File: config.mk
export PLATFORM = ihp-sg13g2
export DESIGN_NAME = machine_start_sequencer
export DESIGN_NICKNAME = d
export VERILOG_FILES = /design/src/rtl/machine_ctrl_pkg.sv /design/src/rtl/machine_start_sequencer_step_timer.sv /design/src/rtl/machine_start_sequencer.sv
export SDC_FILE = /design/constraint.sdc
export NUM_CORES = 1
export LEC_CHECK = 0
export BUFFER_PORTS_ARGS = -buffer_cell sg13g2_buf_4
export CAP_MARGIN = 20
export CORE_MARGIN = 30
export CORE_UTILIZATION = 40
export CTS_CLUSTER_DIAMETER = 100
export CTS_CLUSTER_SIZE = 4
export DETAILED_ROUTE_END_ITERATION = 6
export GPL_TIMING_DRIVEN = 0
export PLACE_DENSITY = 0.71
export SLEW_MARGIN = 10
export SYNTH_ARGS = -nofsm -noshare
export SYNTH_HDL_FRONTEND = slang
export SYNTH_HIERARCHICAL = 1
export SYNTH_SLANG_ARGS = --single-unit
File: constraint.sdc
create_clock -name CLK -period 1.8 [get_ports CLK]
set_input_delay 0.54 -clock CLK [delete_from_list [all_inputs] [get_ports CLK]]
set_output_delay 0.54 -clock CLK [all_outputs]
set_load 0.005 [all_outputs]
File: src/rtl/machine_ctrl_pkg.sv
// Shared definitions for the machine start/stop sequencer: FSM state
// encoding, fault-code constants and the default motor count.
package machine_ctrl_pkg;

    // FSM states, 3-bit encoding.
    typedef enum logic [2:0] {
        ST_IDLE      = 3'd0,
        ST_RAMP_UP   = 3'd1,
        ST_RUN       = 3'd2,
        ST_RAMP_DOWN = 3'd3,
        ST_FAULT     = 3'd4
    } state_t;

    // Fault code values: 0 = none, 1..N_MOT = motor index + 1, 8+i = sensor i.
    localparam logic [3:0] FC_NONE      = 4'd0;
    localparam logic [3:0] FC_SENS_BASE = 4'd8;

    // Number of safety sensors (FAIL_SENSn width).
    localparam int N_SENS = 3;

    // Default number of motors on this machine.
    localparam int N_MOT_DEF = 5;

endpackage

File: src/rtl/machine_start_sequencer_step_timer.sv
// Reloadable step timer shared by the ramp-up and ramp-down sequences.
// LOAD sets the count to STEP_DLY-1; it then counts down and holds at 0.
// DONE is high while the count reads 0, so the next step fires on the
// edge after the count reaches 0, giving STEP_DLY cycles per step.
module step_timer #(
    parameter int STEP_DLY = 1000
) (
    input  logic CLK,
    input  logic RST,
    input  logic LOAD,
    output logic DONE
);

    // STEP_DLY = 1 would give a zero-width counter; keep at least one bit.
    localparam int TW = (STEP_DLY > 1) ? $clog2(STEP_DLY) : 1;

    logic [TW-1:0] r_cnt;

    // Down-counter: reload on LOAD, otherwise decrement until it reaches 0.
    always_ff @(posedge CLK) begin
        if (RST) begin
            r_cnt <= '0;
        end else if (LOAD) begin
            r_cnt <= TW'(STEP_DLY - 1);
        end else if (r_cnt != '0) begin
            r_cnt <= r_cnt - TW'(1);
        end
    end

    assign DONE = (r_cnt == '0);

endmodule

File: src/rtl/machine_start_sequencer.sv
// Sequenced start/stop and fault controller for the motor enables.
// Motors come up one at a time every STEP_DLY cycles and go down in
// reverse order; any sensor fault, or an error on an enabled motor,
// drops every enable on the next edge and latches the first fault cause.
module machine_start_sequencer
    import machine_ctrl_pkg::*;
#(
    parameter int N_MOT    = N_MOT_DEF,
    parameter int STEP_DLY = 1000
) (
    input  logic               CLK,
    input  logic               RST,
    input  logic               START,
    input  logic               STOP,
    input  logic               CLR,
    input  logic [N_MOT-1:0]   MOT_ERR,
    input  logic [N_SENS-1:0]  FAIL_SENSn,
    output logic [N_MOT-1:0]   MOT_ENA,
    output logic               RUNNING,
    output logic               BUSY,
    output logic               FAULT,
    output logic [3:0]         FAULT_CODE,
    output logic [2:0]         o_dbg_state
);

    state_t           r_state;
    logic [N_MOT-1:0] r_mot_ena;
    logic             r_running;
    logic             r_busy;
    logic             r_fault;
    logic [3:0]       r_code;

    state_t           w_state_nxt;
    logic [N_MOT-1:0] w_ena_nxt;
    logic [3:0]       w_code_nxt;
    logic             w_load;
    logic             w_step_done;
    logic             w_fault;
    logic [3:0]       w_fault_code;
    logic [N_MOT-1:0] w_mot_flt;
    logic [N_MOT-1:0] w_ena_up;
    logic [N_MOT-1:0] w_ena_dn;

    // Enables always form a contiguous run from bit 0, so a single shift
    // sets the next-higher bit or clears the highest set bit.
    assign w_ena_up = (r_mot_ena << 1) | N_MOT'(1);
    assign w_ena_dn = r_mot_ena >> 1;

    // Errors of motors that are not enabled are ignored.
    assign w_mot_flt = MOT_ERR & r_mot_ena;

    step_timer #(
        .STEP_DLY (STEP_DLY)
    ) u_step_timer (
        .CLK  (CLK),
        .RST  (RST),
        .LOAD (w_load),
        .DONE (w_step_done)
    );

    // Fault encoder: sensors beat motors, lowest index wins in each group.
    // Loops run high-to-low so the lowest index is the last (winning) write.
    always_comb begin
        w_fault_code = FC_NONE;
        for (int k = N_MOT - 1; k >= 0; k--) begin
            if (w_mot_flt[k]) begin
                w_fault_code = 4'(k + 1);
            end
        end
        for (int i = N_SENS - 1; i >= 0; i--) begin
            if (!FAIL_SENSn[i]) begin
                w_fault_code = FC_SENS_BASE + 4'(i);
            end
        end
    end

    assign w_fault = (~FAIL_SENSn != '0) || (w_mot_flt != '0);

    // State register plus the registered outputs derived from the next state.
    always_ff @(posedge CLK) begin
        if (RST) begin
            r_state   <= ST_IDLE;
            r_mot_ena <= '0;
            r_running <= 1'b0;
            r_busy    <= 1'b0;
            r_fault   <= 1'b0;
            r_code    <= FC_NONE;
        end else begin
            r_state   <= w_state_nxt;
            r_mot_ena <= w_ena_nxt;
            r_running <= (w_state_nxt == ST_RUN);
            r_busy    <= (w_state_nxt == ST_RAMP_UP) || (w_state_nxt == ST_RAMP_DOWN);
            r_fault   <= (w_state_nxt == ST_FAULT);
            r_code    <= w_code_nxt;
        end
    end

    // Next-state logic: fault beats every command; STOP beats START in IDLE.
    always_comb begin
        w_state_nxt = r_state;
        case (r_state)
            ST_IDLE: begin
                if (w_fault) begin
                    w_state_nxt = ST_FAULT;
                end else if (START && !STOP) begin
                    w_state_nxt = ST_RAMP_UP;
                end
            end
            ST_RAMP_UP: begin
                if (w_fault) begin
                    w_state_nxt = ST_FAULT;
                end else if (STOP) begin
                    w_state_nxt = (w_ena_dn == '0) ? ST_IDLE : ST_RAMP_DOWN;
                end else if (w_step_done && r_mot_ena[N_MOT-1]) begin
                    w_state_nxt = ST_RUN;
                end
            end
            ST_RUN: begin
                if (w_fault) begin
                    w_state_nxt = ST_FAULT;
                end else if (STOP) begin
                    w_state_nxt = (w_ena_dn == '0) ? ST_IDLE : ST_RAMP_DOWN;
                end
            end
            ST_RAMP_DOWN: begin
                if (w_fault) begin
                    w_state_nxt = ST_FAULT;
                end else if (w_step_done && (w_ena_dn == '0)) begin
                    w_state_nxt = ST_IDLE;
                end
            end
            ST_FAULT: begin
                if (CLR && !w_fault) begin
                    w_state_nxt = ST_IDLE;
                end
            end
            default: begin
                w_state_nxt = ST_IDLE;
            end
        endcase
    end

    // Output logic: enable shifting, step-timer reloads and fault-code latch.
    always_comb begin
        w_ena_nxt  = r_mot_ena;
        w_code_nxt = r_code;
        w_load     = 1'b0;
        if (w_state_nxt == ST_FAULT) begin
            w_ena_nxt = '0;
            // Only the transition into FAULT captures a code; later faults
            // while already in FAULT leave the first cause in place.
            if (r_state != ST_FAULT) begin
                w_code_nxt = w_fault_code;
            end
        end else begin
            case (r_state)
                ST_IDLE: begin
                    if (w_state_nxt == ST_RAMP_UP) begin
                        w_ena_nxt = N_MOT'(1);
                        w_load    = 1'b1;
                    end
                end
                ST_RAMP_UP: begin
                    if (STOP) begin
                        w_ena_nxt = w_ena_dn;
                        w_load    = 1'b1;
                    end else if (w_step_done && !r_mot_ena[N_MOT-1]) begin
                        w_ena_nxt = w_ena_up;
                        w_load    = 1'b1;
                    end
                end
                ST_RUN: begin
                    if (STOP) begin
                        w_ena_nxt = w_ena_dn;
                        w_load    = 1'b1;
                    end
                end
                ST_RAMP_DOWN: begin
                    if (w_step_done) begin
                        w_ena_nxt = w_ena_dn;
                        w_load    = 1'b1;
                    end
                end
                ST_FAULT: begin
                    if (w_state_nxt == ST_IDLE) begin
                        w_code_nxt = FC_NONE;
                    end
                end
                default: begin
                    w_ena_nxt = '0;
                end
            endcase
        end
    end

    assign MOT_ENA     = r_mot_ena;
    assign RUNNING     = r_running;
    assign BUSY        = r_busy;
    assign FAULT       = r_fault;
    assign FAULT_CODE  = r_code;
    assign o_dbg_state = r_state;

endmodule

# After elaboration in Yosys (flattened, before gate mapping)
# Cells that the tools add are included.
# word_totals
ff_bits	25
latchBits	0
ramBits	0
romBits	0
inputBits	13
out_inout_bits	15
elab_cells	89
memories	0
# op_classes
add_sub_neg	1
n_mul	0
n_div	0
n_lt_le_gt_ge	0
eq_ne	14
shifts	0
n_mux	39
bitwise_logic	3
reduce_logical	24
# ops
op	count
$mux 3	14
$mux 4	8
$mux 5	5
$pmux 5 s5	1
$mux 10	2
$pmux 3 s5	1
$eq 3x2->1 const B	4
$logic_not 10->1	1
$reduce_bool 10->1	1
$sub 10x1->10 const B	1
$eq 3x1->1 const B	2
$eq 3x3->1 const B	2
$logic_not 3->1	2
$mux 1	6
$ne 2x2->1 const B	3
$ne 3x3->1 const B	2
$reduce_bool 2->1	3
$and 5x5->5	1
$logic_and 1x1->1	5
$logic_not 5->1	1
$reduce_and 5->1	1
$reduce_bool 5->1	1
$pmux 1 s4	1
$reduce_or 2->1	2
other kinds (8)	11

# Depth between registers and ports, before layout
# Gate-level depths: netlist of the first run.
# depth
ltp_word	12
depth_mapped	10

# Hierarchy
# Netlist of the first run, hierarchy kept.
# by_module_without_submodules
mod	n_inst	cells_each	area_each_um2	seq_area_each_um2
machine_start_sequencer	1	122	1678.1	636.9
step_timer	1	59	947.1	489.9

# Worst setup path after synthesis of the first run
# OpenSTA, ideal clock, no wires.
# synth_path
path_type	register to register
start	register u_step_timer.r_cnt[6]
end	register u_step_timer.r_cnt[6]
t_arrival_ps	1496
t_required_ps	1662
setup_slack_ps	166
path_stages_with_launch	11
n_path_buf	1
cell_sequence	dfrbpq_1 > or4_1 > or4_1 > inv_1 > mux2_2 > and2_1 > a221oi_1 > nor3_1 > buf_1 > nor2_1 > a221oi_1
# synth_via
elab_chain_cells	11
word_cells_on_any_way	23
classes_between	add/sub (1); eq/ne (2); mux (14); reduce/logical (6)
# synth_lines
item	line_no	source
start, declared	machine_start_sequencer_step_timer.sv:17	logic [TW-1:0] r_cnt;
start signal, assigned	machine_start_sequencer_step_timer.sv:24	r_cnt <= TW'(STEP_DLY - 1);
start signal, assigned	machine_start_sequencer_step_timer.sv:26	r_cnt <= r_cnt - TW'(1);
$logic_not 10->1 *	machine_start_sequencer_step_timer.sv:30	assign DONE = (r_cnt == '0);
via w_step_done	machine_start_sequencer.sv:37	logic w_step_done;
$logic_and 1x1->1	machine_start_sequencer.sv:114	end else if (w_step_done && r_mot_ena[N_MOT-1]) begin
$mux 3	machine_start_sequencer.sv:114	
$mux 3	machine_start_sequencer.sv:112	end else if (STOP) begin
$mux 3	machine_start_sequencer.sv:110	if (w_fault) begin
$pmux 3 s5	machine_start_sequencer.sv:101	case (r_state)
$eq 3x1->1	machine_start_sequencer.sv:158	if (w_state_nxt == ST_RAMP_UP) begin
$mux 1	machine_start_sequencer.sv:158	
$pmux 1 s4	machine_start_sequencer.sv:156	case (r_state)
$mux 1 *	machine_start_sequencer.sv:148	if (w_state_nxt == ST_FAULT) begin
via w_load	machine_start_sequencer.sv:36	logic w_load;
$mux 10 / $reduce_bool 2->1 (equally long branches)	--	
# The timed path passes the listed nets; every way through them passes the cells marked *. The select of a mux whose other input is x is not followed.
# A chain may end at the register's enable or synchronous reset.

# Worst setup path in the final report of the first run
# layout_path
start	input STOP
end	register u_step_timer.r_cnt[6]
# layout_via
elab_chain_cells	10
word_cells_on_any_way	18
classes_between	eq/ne (2); mux (13); reduce/logical (3)
# layout_lines
item	line_no	source
start, declared	machine_start_sequencer.sv:14	input logic STOP,
$logic_not 1->1	machine_start_sequencer.sv:105	end else if (START && !STOP) begin
$logic_and 1x1->1	machine_start_sequencer.sv:105	
$mux 3	machine_start_sequencer.sv:105	
$mux 3	machine_start_sequencer.sv:103	if (w_fault) begin
$pmux 3 s5	machine_start_sequencer.sv:101	
$eq 3x1->1	machine_start_sequencer.sv:158	
$mux 1	machine_start_sequencer.sv:158	
$pmux 1 s4	machine_start_sequencer.sv:156	
$mux 1 *	machine_start_sequencer.sv:148	
via w_load	machine_start_sequencer.sv:36	
$mux 10 / $reduce_bool 2->1 (equally long branches)	--	
# The timed path passes the listed nets; every way through them passes the cells marked *.

==> metrics.txt, run 1 <==
outcome=finished clean; Hold Path Class=flop to flop; row cnt=21; final setup fails=0; GRT Total Usage=under 10%; Num CTS Buffers=5; CTS HTree Levels=2; setup tns final=0 ns; GPL Wtd Cong=between 0.5 and 0.6; fin. max-slew vios=0; drt drc=0; most used cell, CP=a221oi_1; number of diodes=0; Mapped Cells=181; # hold bufs at CTS=0; Worst Skew=0.00687 ns; routing usage on Metal4=less than 1%; yosys warns=4; Iteration-0 DRC Markers=73; largest net degree at the start of global routing=9; most frequent cells after synthesis=23 x dfrbpq_1, 20 x a21oi_1, 18 x nor2_1; Antenna Nets Post-Route=0; layout cell share with drive strength beyond 1=between 10% and 20%; Seq/Total Area, Yosys=roughly 43%; Initial DRT Pass Iterations=4; Worst Tran Pin Value=0.252 ns; initial core utilization=41.0%; Die ar.=between 0.015 and 0.02 mm^2; Critical Path RT=between 1.5 and 2 ns; CP Data Arrival Time=around 1.8 ns; wire length on Metal2=roughly 2900 um; final hold vios=0; Lkg Pwr=204 nW; fmax=a little under 600 MHz; die outline width=between 100 and 150 um; worst-path fanout max=8; Synth area leaders=dfrbpq_1 43%, a21oi_1 6.9%, nor2_1 5.0%, o21ai_1 4.8%, nand2_1 4.4%; Tapcells=0; worst skew pair latency=0.19 ns; post-synthesis cell type count=32; Setup crit start kind=primary input; first-pass GRT wire length=approximately 8500 um; post-DP HPWL=~4300 um; syn_area_per_cell=between 10 and 15 um^2; NumNets Final=around 260; most numerous cell in the Yosys netlist=dfrbpq_1; Yosys reg bits=23; Critical-path top delay cell=a221oi_1; kind of critical path=primary input to flop; Vias/cell=5.80; Top FF cell, synth=dfrbpq_1; Metal3 Track Usage GR=under 10%; grt ovf=0; Port Buffers=26; I/O pin cnt=28; CTS root buffer=buf_4; Syn Std Cell Area=between 0.002 and 0.003 mm^2; Worst VDD drop=between 0.003 and 0.004 V; CTS max path bufs=2; Synth top area share=42.9%; initial antenna violation count=0; Syn-to-layout area delta=26.9%; max_slew headroom=90.0%; Via Count=~1400; Metal2 Use GR=9.30%; post-route insts no fill=245; WL Metal3=around 2300 um; Worst-path clk slew=~0.050 ns; CP cell instances=buf_8 > buf_1 > or2_1 > o21ai_1 > a221oi_1 > nor3_2 > buf_2 > buf_4 > nor2_1 > a221oi_1; Die Height=141 um; critical path capture point type=flop; unrepaired setup endpoints after global routing=false; PwrDens=433 mW/mm^2; CTS tree=done; final WL=about 5300 um; max-fanout violation count=0; max incr delay on CP=0.17 ns; CORE AREA=0.00640 mm^2; largest area contributor in the netlist=dfrbpq_1; final period utilization=a little over nine tenths; global route hottest layer=Metal2; placed cells=between 200 and 250; vias in the first global route=about 1500; Clock Sinks=23; Final min period=around 1.7 ns; routed wl Metal4=123 um; R2R setup slack=~0.11 ns; DR WL/cell=roughly 21 um; max cap viols=0
==> what timing repair did <==
item,in CTS,in global routing
setup buffers,1,4
pin swaps,3,3
resized for setup,2,3
endpoints found under the setup margin,8,8
==> worst max-delay path, delay by kind of cell <==
kind / cells / cell delay (ns)
AO/OA/AOI/OAI: 3 / 0.46
buffers and inverters: 4 / 0.43
AND/OR/NAND/NOR: 3 / 0.34
==> report_power, final <==
group / switching (W) / internal, W
combinational: 0.000219 / 0.000182
clock: 0.000109 / 0.000104
sequential: 0.0000369 / 0.000791
total: 0.000365 / 0.00108
==> worst paths after layout <==
check | startpoint | end | cells after the start
worst max-delay path | STOP | u_step_timer/r_cnt[6] | 10
worst min-delay path | FAULT_CODE[3] | FAULT_CODE[3] | 2
worst max register to register | u_step_timer/r_cnt[8] | u_step_timer/r_cnt[6] | 11
worst min register to register | FAULT_CODE[3] | FAULT_CODE[3] | 2
==> per-layer routing <==
metal	vias to the layer above	part of all wire, %
Metal4	0	2.3
Metal5	-	0
Metal1	767	-
Metal2	623	54
Metal3	31	43
==> sequential cells by signal, summed over array words and instances (netlist names) <==
signal and count:
BUSY 1, FAULT_CODE 4, MOT_ENA 5, RUNNING 1, o_dbg_state 2, u_step_timer/r_cnt 10
==> cell usage in the layout, fill, tap and decap left out <==
| cell | instances |
|---|---|
| tiehi | 23 |
| nor3_1 | 1 |
| nor4_1 | 1 |
| a21o_1 | 2 |
| nor3_2 | 2 |
| nand3_1 | 8 |
| nor2_1 | 18 |
| nand2b_2 | 1 |
| buf_1 | 12 |
| a221oi_1 | 7 |
| mux2_1 | 1 |
| or2_1 | 9 |
| a22oi_1 | 6 |
| nor2b_1 | 8 |
| nand3b_1 | 2 |
| nand2_1 | 16 |
| and3_1 | 3 |
| nand2b_1 | 3 |
| buf_4 | 34 |
| buf_8 | 1 |
| mux2_2 | 1 |
| a21oi_1 | 20 |
| nand4_1 | 4 |
| inv_1 | 11 |
| buf_2 | 1 |
| and2_2 | 1 |
| or4_1 | 4 |
| inv_4 | 1 |
| or3_2 | 1 |
| or3_1 | 1 |
| dfrbpq_1 | 23 |
| o21ai_1 | 14 |
| inv_2 | 1 |
| and2_1 | 4 |
==> final cells by class <==
| type | count | area, um^2 |
|---|---|---|
| multi-input combinational | 138 | 1350 |
| clock inverter | 1 | 5.44 |
| fill | 392 | 3070 |
| tie | 23 | 167 |
| inverter | 12 | 72.6 |
| sequential | 23 | 1130 |
| clock buffer | 5 | 72.6 |
| timing repair buffer | 37 | 464 |
| buffer | 6 | 76.2 |
==> cell families (layout without fill, tap and decap cells) <==
kind of cell	Yosys count	after routing	share of synthesized area, %
AND/OR/NAND/NOR	87	87	30.5
multiplexers	2	2	1.45
buffers and inverters	18	61	5.53
flip-flops	23	23	42.9
AO/OA/AOI/OAI	49	49	19.1
other	2	23	0.553
==> per-stage QoR <==
step	power [W]	instance area [um^2]	utilization (%)	hold WS, ns	worst slack (ns)
2_1_floorplan	0.00112	2780	-	0.278	0.166
3_3_place_gp	0.00120	3160	49.3	0.287	-0.0902
3_5_place_dp	0.00121	3200	50.0	0.292	-0.218
4_1_cts	0.00144	3290	51.4	0.305	0.0152
5_1_grt	0.00153	3330	52.0	0.318	0.00375
6_report	0.00144	3330	52.0	0.305	0.0951
(Power assumes the default switching activity.)
==> inputs of run 2 (changes only) <==
- PLACE_DENSITY: 0.71 -> not set
- PLACE_DENSITY_LB_ADDON: not set -> 0.15
==> run 2 against run 1 <==
Against the previous run: first-iteration DRC count rose by 70%; sequential cell count did not move; clock power barely moved; clock skew fell by 0.0024 ns; die area did not move.
==> metrics.txt, run 2 (synthesized netlist as in run 1, its figures left out) <==
max_slew headroom=88.5% (-1.4 points); number of diodes=0 (unchanged); Net Sw Frac=25.9% (+0.59 points); unrepaired setup endpoints after global routing=false; Worst Tran Pin Value=0.288 ns (+0.0359 ns); final setup fails=0 (unchanged); Die ar.=0.0199 mm^2 (unchanged); first-pass GRT wire length=8190 um (-3.4%); Hold Path Class=flop to flop; vias in the first global route=1348 (-7.6%); Clock Sinks=23 (unchanged); Worst Skew=0.00446 ns (-0.00241 ns); fin. max-slew vios=0 (unchanged); # hold bufs at CTS=0 (unchanged); largest net degree at the start of global routing=9 (unchanged); die outline width=141 um (unchanged); Antenna Nets Post-Route=0 (unchanged); GRT Total Usage=3.65% (-0.091 points); Iteration-0 DRC Markers=124 (+70%); CTS root buffer=buf_4; Worst-path clk slew=0.04 ns (about the same); Initial DRT Pass Iterations=4 (unchanged); outcome=finished clean; CP cell instances=or4_1 > or4_1 > inv_2 > mux2_2 > and2_1 > a221oi_1 > nor3_2 > buf_2 > buf_4 > nor2_1 > a221oi_1; post-route insts no fill=244 (-0.41%); Vias/cell=5.48 (-5.6%); register share of total power=57.2% (-0.2 points); initial core utilization=41.0% (unchanged); Setup WS pre-CTS=-0.247 ns (-0.0286 ns); Syn-to-layout area delta=26.6%; drt drc=0 (unchanged); Critical-path top delay cell=or4_1; commonest cells after routing, fill and taps aside=34 x buf_4, 23 x dfrbpq_1, 23 x tiehi; CP Data Arrival Time=1.73 ns (-0.03 ns); DR WL/cell=21.4 um (-0.49%); Setup crit start kind=flop; final hold vios=0 (unchanged); worst skew pair latency=0.19 ns (about the same); critical path capture point type=flop; Critical Path RT=1.86 ns (about the same); post-DP HPWL=4130 um (-3.9%); grt ovf=0 (unchanged); wire length on Metal2=2900 um (+1.5%); max incr delay on CP=0.23 ns (+0.06 ns); CTS HTree Levels=2 (unchanged); Lkg Pwr=203 nW (-0.63%); Cell Int Power=0.00107 W (-0.31%); fin worst setup slack=0.131 ns (+0.0360 ns); max FFs per register=10 (unchanged); Final min period=1.67 ns (-0.0360 ns); layout cell share with drive strength beyond 1=18.0% (+0.074 points); CORE AREA=0.00640 mm^2 (unchanged); commonest non-fill, non-tap cell in the layout=buf_4; final period utilization=92.7% (-2.0 points); kind of critical path=flop to flop; routed wl Metal4=5 um (-96%); NumNets Final=258 (-0.39%); max-fanout violation count=0 (unchanged); family with the most delay on the worst path=simple AND/OR/NAND/NOR gates; Via Count=1336 (-6.0%); Worst VDD drop=0.00157 V (-53%); initial antenna violation count=0 (unchanged); Tapcells=0 (unchanged); worst-path fanout max=8 (unchanged); Worst Path Buf+Inv=3 (-1); placed cells=234 (unchanged); row cnt=21 (unchanged); Net Sw Power=0.000375 W (+2.8%); CTS tree=done; fin util=51.9% (-0.11 points); largest reg by FF count=u_step_timer/r_cnt; Clk network pwr share=15.0% (+0.2 points); max cap viols=0 (unchanged); WL Metal3=2300 um (+1.2%); Comb power frac=27.8% (about the same); PwrDens=436 mW/mm^2 (+0.70%); fmax=599 MHz (+2.2%); Port Buffers=26 (unchanged); Num CTS Buffers=5 (unchanged); CTS max path bufs=2 (unchanged); Die Height=141 um (unchanged); final WL=5210 um (-0.89%); I/O pin cnt=28 (unchanged); GPL Wtd Cong=0.518 (+2.0%)
run 2: worst paths after layout:
path | depth (start not counted) | slack, ns | to | start
max | 11 | 0.13 | u_step_timer/r_cnt[6] | u_step_timer/r_cnt[9]
min | 2 | 0.30 | FAULT_CODE[3] | FAULT_CODE[3]
max reg2reg | 11 | 0.13 | u_step_timer/r_cnt[6] | u_step_timer/r_cnt[9]
min reg2reg | 2 | 0.30 | FAULT_CODE[3] | FAULT_CODE[3]
run 2: layout make-up:
class,instances,area (um^2)
Sequential cell,23,1130
Clock buffer,5,72.6
Buffer,6,76.2
Inverter,12,72.6
Timing Repair Buffer,36,457
Clock inverter,1,5.44
Multi-Input combinational cell,138,1350
Fill cell,400,3080
Tie cell,23,167
run 2: power groups by stage:
| stage | combinational (W) | clock (W) | sequential (W) |
|---|---|---|---|
| floorplan | 0.000294 | 0 | 0.000827 |
| global placement | 0.000368 | 0 | 0.000837 |
| detailed placement | 0.000374 | 0 | 0.000837 |
| CTS | 0.000395 | 0.000225 | 0.000828 |
| global route | 0.000447 | 0.000239 | 0.000834 |
| finish | 0.000403 | 0.000217 | 0.000828 |
run 2: what timing repair did:
action                                  CTS  global route
pin swaps                                 3             1
endpoints found under the setup margin    8             3
setup buffers                             3             1
gates resized for setup                   2             3
run 2: stage by stage:
stage	cell area (um^2)	hold slack [ns]	setup TNS (ns)	power, W
global route	3320	0.315	0	0.00152
floorplan	2780	0.278	0	0.00112
CTS	3310	0.300	0	0.00145
finish	3320	0.297	0	0.00145
detailed placement	3200	0.287	-1.27	0.00121
global placement	3160	0.287	-0.544	0.00121
run 2: tightest hold or removal path, cell delays in order, from the launching register on:
cell and delay, ns:
dfrbpq_1 0.18, a21oi_1 0.05, nor3_1 0.04
run 2: layer usage:
metal	share of wire (%)	track usage [%]	vias to the layer above
Metal1	-	-	760
Metal2	56	9.10	572
Metal3	44	5.87	4
Metal4	0.096	0	0
Metal5	0	0	-
